[config.mk]
export PLATFORM = ihp-sg13g2
export DESIGN_NAME = midi_msg_tx
export DESIGN_NICKNAME = d
export VERILOG_FILES = /design/src/rtl/midi_pkg.sv /design/src/rtl/midi_uart_tx.sv /design/src/rtl/midi_msg_tx.sv
export SDC_FILE = /design/constraint.sdc
export NUM_CORES = 1
export LEC_CHECK = 0
export BUFFER_PORTS_ARGS = -buffer_cell sg13g2_buf_2
export CAP_MARGIN = 25
export CORE_MARGIN = 20
export CORE_UTILIZATION = 25
export CTS_CLUSTER_SIZE = 4
export DETAILED_ROUTE_END_ITERATION = 6
export PLACE_DENSITY = 0.46
export SYNTH_ARGS = -nofsm -noshare
export SYNTH_HDL_FRONTEND = slang
export SYNTH_SLANG_ARGS = --single-unit
[constraint.sdc]
create_clock -name clk -period 1.7 [get_ports clk]
set_clock_uncertainty 0.05 [all_clocks]
set_input_delay 0.085 -clock clk [delete_from_list [all_inputs] [get_ports clk]]
set_output_delay 0.085 -clock clk [all_outputs]
set_load 0.01 [all_outputs]
[src/rtl/midi_pkg.sv]
// midi_pkg: MIDI status constants, FSM state types and message sizing helpers
package midi_pkg;

    localparam logic [3:0] NOTE_OFF         = 4'h8;
    localparam logic [3:0] NOTE_ON          = 4'h9;
    localparam logic [3:0] POLY_PRESSURE    = 4'hA;
    localparam logic [3:0] CONTROL_CHANGE   = 4'hB;
    localparam logic [3:0] PROGRAM_CHANGE   = 4'hC;
    localparam logic [3:0] CHANNEL_PRESSURE = 4'hD;
    localparam logic [3:0] PITCH_BEND       = 4'hE;
    localparam logic [3:0] SYSTEM           = 4'hF;

    typedef enum logic {IDLE, SEND} msg_state_e;
    typedef enum logic [1:0] {S_IDLE, S_START, S_DATA, S_STOP} uart_state_e;

    // total bytes in a message, status byte included
    function automatic logic [1:0] msg_len(input logic [7:0] status);
        case (status[7:4])
            NOTE_OFF, NOTE_ON, POLY_PRESSURE, CONTROL_CHANGE, PITCH_BEND: return 2'd3;
            PROGRAM_CHANGE, CHANNEL_PRESSURE: return 2'd2;
            SYSTEM: return status == 8'hF2 ? 2'd3 :
                           (status == 8'hF1 || status == 8'hF3) ? 2'd2 : 2'd1;
            default: return 2'd1;
        endcase
    endfunction

    // 0x80..0xEF: the only statuses eligible for running status
    function automatic logic is_channel_voice(input logic [7:0] status);
        return status[7] && status[7:4] != SYSTEM;
    endfunction

endpackage

[src/rtl/midi_uart_tx.sv]
// midi_uart_tx: 8N1 serialiser that takes its next byte in the last stop-bit cycle
module midi_uart_tx
    import midi_pkg::*;
#(
    parameter int BAUD_DIV = 3200
) (
    input  logic       clk,
    input  logic       rst,
    input  logic       byte_valid,
    output logic       byte_ready,
    input  logic [7:0] byte_data,
    output logic       frame_end,
    output logic       tx
);

    localparam int BW = $clog2(BAUD_DIV);
    localparam logic [BW-1:0] LAST = BW'(BAUD_DIV - 1);

    uart_state_e state_q, state_d;
    logic [BW-1:0] baud_q, baud_d;
    logic [2:0] bit_q, bit_d;
    logic [7:0] shift_q, shift_d;
    logic tx_q, tx_d;
    logic tick, take;

    assign tick       = baud_q == LAST;
    assign frame_end  = state_q == S_STOP && tick;
    assign byte_ready = state_q == S_IDLE || frame_end;
    assign take       = byte_valid && byte_ready;
    assign tx         = tx_q;

    // advance one bit per baud period; a handshake always restarts at a start bit
    always_comb begin
        state_d = state_q;
        baud_d  = (state_q == S_IDLE || tick) ? '0 : baud_q + 1'b1;
        bit_d   = bit_q;
        shift_d = shift_q;
        tx_d    = tx_q;
        if (take) begin
            state_d = S_START;
            baud_d  = '0;
            shift_d = byte_data;
            tx_d    = 1'b0;
        end else if (tick) begin
            case (state_q)
                S_START: begin
                    state_d = S_DATA;
                    bit_d   = '0;
                    tx_d    = shift_q[0];
                end
                S_DATA: begin
                    state_d = bit_q == 3'd7 ? S_STOP : S_DATA;
                    bit_d   = bit_q + 3'd1;
                    shift_d = shift_q >> 1;
                    tx_d    = bit_q == 3'd7 ? 1'b1 : shift_q[1];
                end
                S_STOP:  state_d = S_IDLE;
                default: state_d = S_IDLE;
            endcase
        end
    end

    // line idles high and snaps high on reset
    always_ff @(posedge clk or negedge rst) begin
        if (!rst) begin
            state_q <= S_IDLE;
            baud_q  <= '0;
            bit_q   <= '0;
            shift_q <= '0;
            tx_q    <= 1'b1;
        end else begin
            state_q <= state_d;
            baud_q  <= baud_d;
            bit_q   <= bit_d;
            shift_q <= shift_d;
            tx_q    <= tx_d;
        end
    end

endmodule

[src/rtl/midi_msg_tx.sv]
// midi_msg_tx: sizes a MIDI message, applies running status and feeds the serialiser
module midi_msg_tx
    import midi_pkg::*;
#(
    parameter int BAUD_DIV       = 3200,
    parameter bit RUNNING_STATUS = 1'b1
) (
    input  logic       clk,
    input  logic       rst,
    input  logic       msg_valid,
    output logic       msg_ready,
    input  logic [7:0] msg_status,
    input  logic [6:0] msg_data1,
    input  logic [6:0] msg_data2,
    output logic       busy,
    output logic       led,
    output logic       midi_tx,
    output logic       err_status
);

    msg_state_e state_q, state_d;
    logic [7:0] last_q, last_d, b1_q, b1_d, b2_q, b2_d;
    logic [1:0] rem_q, rem_d;
    logic err_q, err_d;
    logic accept, good, skip, u_valid, u_ready, u_end;
    logic [1:0] n_send;
    logic [7:0] d1, d2, first, u_byte;

    assign msg_ready  = state_q == IDLE;
    assign busy       = state_q == SEND;
    assign led        = busy;
    assign err_status = err_q;
    assign accept     = msg_valid && msg_ready;
    assign good       = msg_status[7];
    assign d1         = {1'b0, msg_data1};
    assign d2         = {1'b0, msg_data2};
    assign skip       = RUNNING_STATUS && is_channel_voice(msg_status) && msg_status == last_q;
    assign n_send     = msg_len(msg_status) - {1'b0, skip};
    assign first      = skip ? d1 : msg_status;
    // the first byte goes straight from the inputs so the start bit follows the accept edge
    assign u_valid    = msg_ready ? accept && good : rem_q != 2'd0;
    assign u_byte     = msg_ready ? first : b1_q;

    midi_uart_tx #(.BAUD_DIV(BAUD_DIV)) u_uart (
        .clk       (clk),
        .rst       (rst),
        .byte_valid(u_valid),
        .byte_ready(u_ready),
        .byte_data (u_byte),
        .frame_end (u_end),
        .tx        (midi_tx)
    );

    // accept/reject messages, queue the remaining bytes and track running status
    always_comb begin
        state_d = state_q;
        last_d  = last_q;
        b1_d    = b1_q;
        b2_d    = b2_q;
        rem_d   = rem_q;
        err_d   = 1'b0;
        if (accept) begin
            err_d = !good;
            if (good) begin
                state_d = SEND;
                b1_d    = skip ? d2 : d1;
                b2_d    = d2;
                rem_d   = n_send - 2'd1;
                last_d  = is_channel_voice(msg_status) ? msg_status :
                          msg_status[3] ? last_q : 8'h00;
            end
        end else if (state_q == SEND) begin
            if (u_valid && u_ready) begin
                b1_d  = b2_q;
                rem_d = rem_q - 2'd1;
            end else if (u_end) begin
                state_d = IDLE;
            end
        end
    end

    // reset discards any partial message and forgets running status
    always_ff @(posedge clk or negedge rst) begin
        if (!rst) begin
            state_q <= IDLE;
            last_q  <= 8'h00;
            b1_q    <= 8'h00;
            b2_q    <= 8'h00;
            rem_q   <= 2'd0;
            err_q   <= 1'b0;
        end else begin
            state_q <= state_d;
            last_q  <= last_d;
            b1_q    <= b1_d;
            b2_q    <= b2_d;
            rem_q   <= rem_d;
            err_q   <= err_d;
        end
    end

endmodule

# Word-level counts from Yosys, hierarchy flattened

Index checks and enable logic that the tools add are counted.
W data, S select, Z words.

Add/sub/neg operators: 5
Eq/ne operators: 20
Multiplexer cells: 37
Bitwise gates (word level): 2
Reduce and logical (&&, ||, !) cells: 26

Operators by type and width:

| kind                    | count |
|---|---|
| $mux W8                 | 11 |
| $eq A4 B4 Y1 const B    | 8 |
| $eq A8 B8 Y1 const B    | 3 |
| $mux W12                | 2 |
| $mux W2                 | 8 |
| $add A12 B1 Y12 const B | 1 |
| $eq A12 B12 Y1 const B  | 1 |
| $reduce_bool A2 Y1      | 6 |
| $mux W1                 | 11 |
| $reduce_and A3 Y1       | 3 |
| $eq A8 B8 Y1            | 1 |
| $mux W7                 | 1 |
| $logic_and A1 B1 Y1     | 6 |
| $pmux W2 S3             | 1 |
| $pmux W3 S2             | 1 |
| $reduce_and A2 Y1       | 3 |
| $reduce_or A5 Y1        | 1 |
| $eq A2 B2 Y1 const B    | 2 |
| $ne A4 B4 Y1 const B    | 1 |
| $pmux W2 S2             | 1 |
| $sub A2 B1 Y2 const B   | 2 |
| $add A3 B1 Y3 const B   | 1 |
| $eq A3 B3 Y1 const B    | 1 |
| $logic_or A1 B1 Y1      | 3 |
| other kinds (10)        | 11 |

Bits in registers: 53
Input port bits: 25

# Longest topological paths before layout

Gate-level depths: netlist of the first run.

Word-level depth: 9
Mapped depth: 8
Mapped depth without buffers: 5

# Cells and area by module

From an unflattened synthesis of the first run, not the netlist that was laid out.

Cells, all modules: 287
Area, all modules: 5130.8 um2

By module, submodules not included:

| module       | times used | cells an instance | area an instance (um2) | seq. area each (um2) |
|---|---|---|---|---|
| midi_msg_tx  | 1          | 159               | 2735.9                 | 1273.7 |
| midi_uart_tx | 1          | 128               | 2394.9                 | 1273.7 |

# Worst setup path after synthesis of the first run

OpenSTA, ideal clock, no wires.

Kind: register to register
From: reg u_uart.baud_q[0]
To: reg u_uart.shift_q[1]
Arrival: 1261 ps
Setup slack: 251 ps
Cell stages (with the launch flop): 7
Period minus slack after synthesis: 1449 ps
Cells stage by stage: dfrbpq_1 nand4_1 nor4_2 and2_1 buf_8 mux2_1 a221oi_1

Cells in the longest elaborated chain, start to end: 6
Elaborated cells on any way between the ends: 8
Classes of those cells: eq/ne (1); mux (1); reduce/logical (6)

Ends and longest elaborated chain:

| element                             | RTL line           | source |
|---|---|---|
| start: declaration                  | midi_uart_tx.sv:20 | `logic [BW-1:0] baud_q, baud_d;` |
| start signal: assignment            | midi_uart_tx.sv:73 | `baud_q <= baud_d;` |
| $eq A12 B12 Y1 *                    | midi_uart_tx.sv:26 | `assign tick = baud_q == LAST;` |
| $logic_and A1 B1 Y1                 | midi_uart_tx.sv:27 | `assign frame_end = state_q == S_STOP && tick;` |
| $logic_or A1 B1 Y1                  | midi_uart_tx.sv:28 | `assign byte_ready = state_q == S_IDLE \|\| frame_end;` |
| $logic_and A1 B1 Y1                 | midi_uart_tx.sv:29 | `assign take = byte_valid && byte_ready;` |
| $reduce_bool A2 Y1 (no source line) | n/a                |  |
| $reduce_and A2 Y1 (no source line)  | n/a                |  |
| end signal: assignment              | midi_uart_tx.sv:75 | `shift_q <= shift_d;` |
| end: declaration                    | midi_uart_tx.sv:22 | `logic [7:0] shift_q, shift_d;` |

Every way passes the cells marked *; elsewhere a longest branch is shown, timed or not.
A chain may end at the register's enable or synchronous reset.

# Final worst setup path of the first run

From: reg u_uart.baud_q[4]
To: reg b1_q[6]

Cells in the longest elaborated chain, start to end: 6

Ends and longest elaborated chain:

| element                             | RTL line           | source |
|---|---|---|
| $eq A12 B12 Y1                      | midi_uart_tx.sv:26 |  |
| $logic_and A1 B1 Y1                 | midi_uart_tx.sv:27 |  |
| $logic_or A1 B1 Y1                  | midi_uart_tx.sv:28 |  |
| $logic_and A1 B1 Y1                 | midi_msg_tx.sv:73  | `if (u_valid && u_ready) begin` |
| $reduce_bool A2 Y1 (no source line) | n/a                |  |
| $reduce_and A3 Y1 (no source line)  | n/a                |  |
| end signal: assignment              | midi_msg_tx.sv:87  | `b1_q <= 8'h00;` |
| end signal: assignment              | midi_msg_tx.sv:94  | `b1_q <= b1_d;` |
| end: declaration                    | midi_msg_tx.sv:22  | `logic [7:0] last_q, last_d, b1_q, b1_d, b2_q, b2_d;` |

Every way passes these cells.

==> results of run 1 <==
metrics by stage:
stage	setup slack, ps	total power (W)	area [µm²]	instances
6_report	232	0.00247	5840	366
2_1_floorplan	251	0.00172	5250	306
5_1_grt	68.9	0.00255	5840	366
4_1_cts	203	0.00249	5840	366
3_3_place_gp	240	0.00177	5610	353
3_5_place_dp	207	0.00178	5610	353
metal layers:
metal / routed length [µm] / up-vias / part of all wire, %
Metal2: 5380 / 1000 / 54
Metal4: 151 / 0 / 1.5
Metal5: 0 / - / 0
Metal3: 4480 / 22 / 45
Metal1: - / 1220 / -
worst max-delay path: cells and delay by family (launching register included):
kind,cells,cell delay (ps)
AO/OA/AOI/OAI,2,430
multiplexers,1,220
AND/OR/NAND/NOR,2,430
flip-flops,1,220
cells in the final DEF (no fill, tap or decap), drive strengths merged, types with 7 or more instances in the layout:
cell	n
xor2	8
nor2	33
and2	10
nand2b	7
nand2	16
nand3	11
buf	69
dfrbpq	52
a21o	10
a21oi	9
a22oi	14
o21ai	21
mux2	32
inv	31
xnor2	11
worst max path at each step:
stage                              endpoint
after global placement              b1_q[2]
after CTS                           b1_q[0]
after detailed placement            b1_q[0]
after global routing               rem_q[1]
final                               b1_q[6]
after floorplan           u_uart.shift_q[1]
layout make-up:
cell class | count | area share (%)
flip-flops and latches | 52 | 43.6
repair buffers | 60 | 8.44
clock buffers | 9 | 3.63
inverters | 27 | 2.51
clock inverters | 4 | 0.373
multi-input cells | 214 | 41.4
state kept, by name (all words and copies together), names as in the netlist:
register and count:
last_q 8, u_uart.state_q 2, rem_q 2, b2_q 7, u_uart.tx 1, u_uart.shift_q 8, u_uart.baud_q 12, err_status 1
u_uart.bit_q 3, b1_q 7, busy 1
cells by family (layout without fill, tap and decap cells):
group                     Yosys count  after routing  synth area share [%]
AOI/OAI and AO/OA                  60             60                  12.2
xor gates and xnor gates           19             19                  5.25
buffers and inverters              40            100                  5.36
DFF                                52             52                  48.5
muxes                              32             32                  11.1
and+or+nand+nor                   103            103                  17.7
synth_stat cells (5+ instances only):
library cell and count:
a21o_1 10, a21oi_1 9, a221oi_1 6, a22oi_1 14
and2_1 10, buf_1 10, dfrbpq_1 52, inv_1 27
mux2_1 32, nand2_1 16, nand2b_1 7, nand3_1 11
nand4_1 5, nor2_1 33, nor3_1 6, o21ai_1 21
xnor2_1 11, xor2_1 8
power groups by stage:
stage	sequential [W]	combinational, W	clock [W]
finish	0.00167	0.0000922	0.000709
global route	0.00167	0.000104	0.000776
CTS	0.00166	0.0000944	0.000732
detailed placement	0.00168	0.0000937	0
global placement	0.00168	0.0000933	0
floorplan	0.00168	0.0000370	0
==> results.tsv, run 1 <==
stage	metric	value	unit
finish	FF+latch area	2550	µm²
synth	sequential area share after synthesis	48.5	%
cts	CTS resizes	0	
synth	Syn Inst Count	306	
global_routing	GR Util Metal4	0	%
synth	Yosys top cell area share	48.5	%
sta	Hold WS	51.8	ps
job	Max Cap Viol	0	
global_routing	Total GRT Usage	4.19	%
critical_path	CP peak stage delay	330	ps
synth	leading area contributor after synthesis	dfrbpq_1	
critical_path	Crit Path Class	reg2reg	
critical_path	reg2reg end	b1_q[6]	
floorplanning	Starting Density	26.0	%
global_routing	most used routing layer in global routing	Metal2	
synth	top_reg_cell synth	dfrbpq_1	
sta	RSZ-0062 raised after global routing	no	
power	total leakage power	916	nW
finish	Area Growth Syn to Fin	11.3	%
floorplanning	Tapcells	0	
global_routing	Metal2 usage	10.3	%
finish	share of layout cells above drive strength 1	12.0	%
cts	Setup Fix Bufs, Post-CTS	0	
critical_path	Data arrival, critical path	1480	ps
hold_path	Hold Path Class	in2reg	
sta	max-fanout violation count	0	
cts	clock sink total	52	
placed_design	I/O Buffers	29	
routing	post-route ant nets	0	
routing	DR vias	2242	
global_routing	vias in the first global route	2473	
power	cell internal pwr	0.00210	W
floorplanning	die area	34200	µm²
synth	Synth area leaders	dfrbpq_1 (49%), mux2_1 (11%), nor2_1 (4.6%), o21ai_1 (3.6%), xnor2_1 (3.0%)	
critical_path	most used cell, CP	a21o_1	
global_routing	Metal3 Use GR	6.84	%
hold_path	Hold Path End	err_status	
floorplanning	I/O pin count	30	
finish	fill cell count	1387	
critical_path	critical-path maximum fanout	8	
cts	clk slew on worst S/H paths	30	ps
critical_path	reg2reg path depth	5	
cts	H-tree levels	3	
cts	TritonCTS Buffers	9	
sta	Max Fclk	681	MHz
power	NetSw	0.000367	W
cts	clk root buf	buf_8	
floorplanning	chip height	185	µm
synth	Ys Warns	1	
routing	routed wire length per instance	27.4	µm
routing	Via density	6.13	
cts	CTS tree	built	
finish	Multi-input gate area	2420	µm²
critical_path	CP required	1710	ps
placed_design	DP Wirelength	7750	µm
critical_path	CP max-delay cell	a21o_1	
global_routing	first-pass GRT wire length	16100	µm
sta	sum of negative setup slack	0	ps
hold_path	hold path cells	2	
sta	Final Max Slew Viols	0	
cts	later-pin clock latency in the skew report	180	ps
sta	Final Setup Violations	0	
finish	Final Util	28.9	%
floorplanning	core footprint	20200	µm²
global_routing	initial antenna violation count	0	
critical_path	Worst setup SP type	register	
synth	Mapped Nets	331	
floorplanning	row cnt	37	
power	Seq pwr share	67.5	%
sta	final hold vios	0	
critical_path	Critical Path Start	u_uart.baud_q[4]	
critical_path	worst-path cell chain	nand3_1 > nor4_2 > a21o_1 > mux2_1 > a21o_1	
placed_design	Placer Congestion	0.503	
routing	final WL	10000	µm
synth	#FFs+latches synth	52	
sta	Final Critical Period	1470	ps
hold_path	Hold Path Origin	msg_status[7]	
cts	hold buffer count at cts	0	
routing	1st-iter DRT viols	74	
power	Comb pwr share	3.7	%
global_routing	largest net degree at the start of global routing	9	
finish	Final nets	389	
sta	Final period util	86.3	%
floorplanning	Die X	185	µm
global_routing	gr ovfl total	0	
critical_path	R2R setup slack	230	ps
routing	Pre-Repair DR Iteration Count	4	
finish	antenna cells	0	
sta	Worst Tran Pin Value	279	ps
synth	mean area per synthesized cell	17.2	µm²
power	clock share of power	28.8	%
power	peak supply drop	5010	µV
synth	mapped cell area	5250	µm²
sta	Slew headroom	88.9	%
outcome	status	finished clean	
synth	post-synth cell types	29	
power	PwrDens	422	nW/µm²
critical_path	Reg-to-Reg Start	u_uart.baud_q[4]	
cts	clock buffer depth	2	
power	Switching Share	14.9	%
routing	drt drc	0	
critical_path	Worst setup EP type	register	
No activity file was read; power rests on OpenSTA's default activity.
==> run 2: changes to the inputs <==
Settings changed: SYNTH_HIERARCHICAL set to 1.
==> run 2 against run 1 <==
Area after synthesis shrank 2.3%. Wire length fell by 4.2%. Combinational power rose to 5.8 times the previous value. Die area shrank 1.8%. Hold slack got worse by 18 ps. Largest cell class unchanged. Largest power group unchanged.
==> results.tsv, run 2 <==
stage	metric	value	unit
sta	sum of negative setup slack	0	ps
placed_design	I/O Buffers	29	
finish	antenna cells	0	
job	Max Cap Viol	0	
critical_path	Crit Path Class	reg2reg	
hold_path	Hold Path Class	in2reg	
outcome	status	finished clean	
floorplanning	I/O pin count	30	
finish	Biggest register	u_uart/baud_q	
critical_path	CP peak stage delay	240	ps
global_routing	gr ovfl total	0	
routing	1st-iter DRT viols	100	
routing	Pre-Repair DR Iteration Count	4	
floorplanning	Tapcells	0	
sta	Final Setup Violations	0	
synth	mapped cell area	5130	µm²
routing	routed wire length per instance	27.7	µm
sta	final hold vios	0	
critical_path	most used cell, CP	mux2_1	
finish	most frequent cells in the layout	dfrbpq_1 (52), buf_2 (31), nor2_1 (30), mux2_1 (30), buf_1 (27)	
power	PwrDens	579	nW/µm²
routing	Via density	6.19	
floorplanning	die area	33600	µm²
cts	Setup Fix Bufs, Post-CTS	0	
synth	Synth area leaders	dfrbpq_1 (50%), mux2_1 (11%), nor2_1 (4.2%), o21ai_1 (4.2%), xnor2_1 (3.1%)	
cts	clk root buf	buf_8	
cts	later-pin clock latency in the skew report	180	ps
cts	CTS tree	built	
synth	#FFs+latches synth	52	
cts	H-tree levels	3	
synth	sequential area share after synthesis	49.6	%
routing	Metal2 WL	5090	µm
sta	Final period util	90.2	%
global_routing	vias in the first global route	2358	
critical_path	Worst setup SP type	register	
synth	Ys Warns	4	
cts	TritonCTS Buffers	9	
placed_design	Placer Congestion	0.490	
global_routing	initial antenna violation count	0	
sta	Slew headroom	86.5	%
global_routing	Total GRT Usage	4.02	%
finish	max reg flops	12	
finish	share of layout cells above drive strength 1	15.0	%
sta	Final Max Slew Viols	0	
cts	clock sink total	52	
sta	Max Fclk	652	MHz
routing	DR vias	2143	
floorplanning	row cnt	37	
sta	Final Critical Period	1530	ps
power	total leakage power	913	nW
synth	most frequent cells after synthesis	dfrbpq_1 (52), mux2_1 (30), nor2_1 (30)	
placed_design	Area after DPL	5480	µm²
finish	largest registers	u_uart/baud_q x12, last_q x8, u_uart/shift_q x8	
power	peak supply drop	13000	µV
finish	Final Util	28.7	%
synth	post-synth cell types	30	
floorplanning	Die X	183	µm
synth	leading area contributor after synthesis	dfrbpq_1	
power	Comb pwr share	16.1	%
floorplanning	Starting Density	25.6	%
cts	clk slew on worst S/H paths	30	ps
floorplanning	chip height	183	µm
synth	Mapped Nets	312	
synth	mean area per synthesized cell	17.9	µm²
critical_path	CP max-delay cell	and4_2	
power	clock share of power	21.3	%
synth	top_reg_cell synth	dfrbpq_1	
power	NetSw	0.000678	W
routing	final WL	9590	µm
power	Switching Share	20.4	%
routing	Detail Route Metal3 WL	4440	µm
routing	drt drc	0	
global_routing	largest net degree at the start of global routing	9	
placed_design	DP Wirelength	7250	µm
critical_path	CP required	1710	ps
routing	post-route ant nets	0	
finish	commonest non-fill, non-tap cell in the layout	dfrbpq_1	
floorplanning	core footprint	20000	µm²
synth	Yosys top cell area share	49.6	%
critical_path	worst-path cell chain	and4_2 > nand4_1 > buf_1 > nor4_2 > buf_2 > mux2_1 > mux2_1	
finish	Area Growth Syn to Fin	11.7	%
finish	Final nets	369	
global_routing	first-pass GRT wire length	15200	µm
synth	most frequent cell after synthesis	dfrbpq_1	
power	cell internal pwr	0.00264	W
finish	fin area	5730	µm²
synth	Syn Inst Count	287	
cts	clock buffer depth	2	
sta	Worst Tran Pin Value	339	ps
sta	max-fanout violation count	0	
critical_path	critical-path maximum fanout	8	
routing	Metal4 WL	66	µm
power	Seq pwr share	62.6	%
finish	fin cells	346	
critical_path	Data arrival, critical path	1540	ps
critical_path	Worst setup EP type	register	
sta	RSZ-0062 raised after global routing	no	
placed_design	DP Cell Count	333	
-- run 2: cell types whose count changed after synthesis, sizes merged, moves of 4 or more --
cell | previous run | this run
inv | 27 | 13
a21o | 10 | 1
nor3 | 6 | 13
a22oi | 14 | 9
nand2b | 7 | 2
mux2 | 32 | 36
nor2b | 1 | 5
-- run 2: final cells by class --
type,instances,area (µm²)
Clock buffer,9,212
Clock inverter,4,21.8
Fill cell,1361,14300
Inverter,13,70.8
Multi-Input combinational cell,208,2360
Sequential cell,52,2550
Timing Repair Buffer,60,515
-- run 2: path summary, 6_finish.rpt --
| check | from | to | slack [ps] | cells after the start |
|---|---|---|---|---|
| setup / recovery | u_uart/baud_q[0] | u_uart/shift_q[4] | 170 | 7 |
| max in group asynchronous | rst | b1_q[1] | 970 | 3 |
| hold / removal | msg_status[7] | err_status | 30 | 2 |
| hold reg to reg | b1_q[0] | b1_q[0] | 250 | 2 |
| min in group asynchronous | rst | u_uart/shift_q[7] | 100 | 1 |
| setup reg to reg | u_uart/baud_q[0] | u_uart/shift_q[4] | 170 | 7 |
-- run 2: metrics by stage --
stage / worst slack [ps] / total power [W] / hold slack (ps)
floorplan: 185 / 0.00243 / 90.9
global placement: 169 / 0.00261 / 217
detailed placement: 135 / 0.00262 / 223
CTS: 110 / 0.00334 / 30.5
global route: 14.5 / 0.00346 / 43.1
finish: 166 / 0.00332 / 34.0
-- run 2: kinds of logic after synthesis --
kind of cell	after synthesis	synth area share, %
AOI/OAI and AO/OA	47	9.44
muxes	36	12.9
and+or+nand+nor	106	18.3
buffers and inverters	27	4.28
DFF	52	49.6
xor gates and xnor gates	19	5.38
-- run 2: power by group through the flow --
| stage | Clock [W] | Combinational (W) | Sequential [W] |
|---|---|---|---|
| after floorplan | 0 | 0.000375 | 0.00205 |
| after global placement | 0 | 0.000519 | 0.00209 |
| after detailed placement | 0 | 0.000523 | 0.00209 |
| after CTS | 0.000734 | 0.000528 | 0.00208 |
| after global routing | 0.000772 | 0.000595 | 0.00210 |
| final | 0.000706 | 0.000533 | 0.00208 |
-- run 2: critical path: cells and delay by family (launching register included) --
kind	cells	cell delay (ps)
buffers and inverters	2	340
AND/OR/NAND/NOR	3	500
multiplexers	2	290
flip-flops	1	230
-- run 2: what timing repair did --
action,CTS,global route
setup endpoints to repair,0,7
resized for setup,0,2
hold buffers,0,0
-- run 2: metal layers --
layer / vias up / share of wire, % / track usage [%]
Metal5: - / 0 / 0
Metal1: 1170 / - / -
Metal4: 0 / 0.69 / 0
Metal3: 16 / 46 / 6.79
Metal2: 957 / 53 / 9.61
==> run 3: changes to the inputs <==
Settings changed: CORE_ASPECT_RATIO set to 0.75.
==> run 3 against run 2 <==
Maximum frequency decreased by 3.0%. Via count increased by 1.4%. Clock-buffer cell count unchanged. Core utilization increased by 0.12 points. Final area increased by 0.25%. Hold slack got worse by 9.4 ps. Register-to-register slack got worse by 50 ps. Clock power decreased by 0.7%. Highest routed layer is now Metal5.
==> results.tsv, run 3 (synthesis gave the netlist of run 2 again) <==
stage	metric	value	unit
placed_design	Placer Congestion	0.519	
cts	later-pin clock latency in the skew report	180	ps
global_routing	gr ovfl total	0	
finish	most frequent cells in the layout	dfrbpq_1 (52), buf_2 (31), buf_1 (31), nor2_1 (30), mux2_1 (30)	
routing	final WL	9480	µm
routing	Pre-Repair DR Iteration Count	4	
global_routing	GR Util Metal4	0	%
cts	clk slew on worst S/H paths	30	ps
floorplanning	row cnt	32	
sta	Final period util	93.0	%
finish	max reg flops	12	
cts	TritonCTS Buffers	9	
power	peak supply drop	6350	µV
critical_path	Worst setup EP type	register	
routing	routed wire length per instance	27.2	µm
critical_path	Worst setup SP type	register	
critical_path	critical-path maximum fanout	7	
hold_path	Hold Path Origin	msg_status[7]	
critical_path	CP required	1690	ps
sta	sum of negative setup slack	0	ps
routing	DR vias	2174	
finish	antenna cells	0	
sta	Final Critical Period	1580	ps
placed_design	I/O Buffers	29	
sta	Worst Tran Pin Value	263	ps
floorplanning	I/O pin count	30	
finish	fin cells	349	
finish	Final Util	28.8	%
cts	clock sink total	52	
routing	1st-iter DRT viols	68	
floorplanning	core footprint	20000	µm²
sta	Final Setup Violations	0	
cts	CTS tree	built	
global_routing	Metal3 Use GR	7.78	%
finish	largest registers	u_uart/baud_q x12, last_q x8, u_uart/shift_q x8	
sta	Final Max Slew Viols	0	
cts	CTS resizes	0	
critical_path	Reg-to-Reg Start	u_uart/baud_q[0]	
global_routing	vias in the first global route	2370	
floorplanning	Tapcells	0	
job	Max Cap Viol	0	
finish	fill cell count	1351	
outcome	status	finished clean	
cts	Setup Fix Bufs, Post-CTS	0	
routing	Via density	6.23	
floorplanning	Starting Density	25.7	%
finish	Final nets	372	
finish	share of layout cells above drive strength 1	14.6	%
routing	drt drc	0	
critical_path	Data arrival, critical path	1570	ps
cts	H-tree levels	3	
finish	Area Growth Syn to Fin	12.0	%
power	total leakage power	911	nW
placed_design	DP Wirelength	7440	µm
finish	Biggest register	u_uart/baud_q	
sta	Slew headroom	89.5	%
floorplanning	Die X	205	µm
routing	post-route ant nets	0	
global_routing	most used routing layer in global routing	Metal2	
finish	commonest non-fill, non-tap cell in the layout	dfrbpq_1	
sta	Max Fclk	633	MHz
global_routing	Total GRT Usage	4.05	%
cts	clock buffer depth	2	
finish	fin area	5750	µm²
placed_design	Area after DPL	5500	µm²
critical_path	Crit Path Class	reg2reg	
global_routing	initial antenna violation count	0	
placed_design	DP Cell Count	334	
hold_path	Hold Path Class	in2reg	
floorplanning	die area	33700	µm²
global_routing	Metal2 usage	8.43	%
sta	max-fanout violation count	0	
floorplanning	chip height	164	µm
critical_path	Critical Path Start	u_uart/baud_q[0]	
sta	final hold vios	0	
cts	hold buffer count at cts	0	
global_routing	largest net degree at the start of global routing	9	
global_routing	first-pass GRT wire length	15000	µm
cts	clk root buf	buf_8	
power	PwrDens	574	nW/µm²
[run 3: metal layers]
layer   vias up  wire length, µm
Metal1     1175                -
Metal2      978             4400
Metal3       17             5010
Metal4        4               57
Metal5        -               16
[run 3: power by group]
group | switching, W | internal (W) | total (W)
clock | 0.000304 | 0.000397 | 0.000701
combinational | 0.000257 | 0.000276 | 0.000532
sequential | 0.0000955 | 0.00197 | 0.00206
[run 3: area by class of cell]
type | instances | area, µm² | share of cell area [%]
flip-flops and latches | 52 | 2550 | 44.3
multi-input cells | 208 | 2360 | 41.1
repair buffers | 63 | 530 | 9.22
clock buffers | 9 | 212 | 3.69
inverters | 13 | 70.8 | 1.23
clock inverters | 4 | 21.8 | 0.379
[run 3: worst max-delay path, cell delays in order (launching register included)]
cell	delay, ps
dfrbpq_1	220
and4_2	230
nand4_1	160
o21ai_1	190
o21ai_1	90
or2_1	130
nand2_1	80
buf_8	110
o21ai_1	50
a221oi_1	140
[run 3: stage by stage]
step	hold WS, ps	power, W	setup slack, ps
after CTS	16.6	0.00333	115
after global routing	22.2	0.00346	-1.90
after global placement	215	0.00261	163
after floorplan	90.9	0.00243	185
after detailed placement	219	0.00262	126
final	24.6	0.00330	119
[run 3: path summary, 6_finish.rpt]
path	end	slack, ps	cells past startpoint
setup / recovery	b1_q[1]	120	9
hold / removal	err_status	20	2
setup reg to reg	b1_q[1]	120	9
hold reg to reg	b1_q[5]	250	2
max in group asynchronous	u_uart/baud_q[10]	980	3
min in group asynchronous	b1_q[0]	110	1
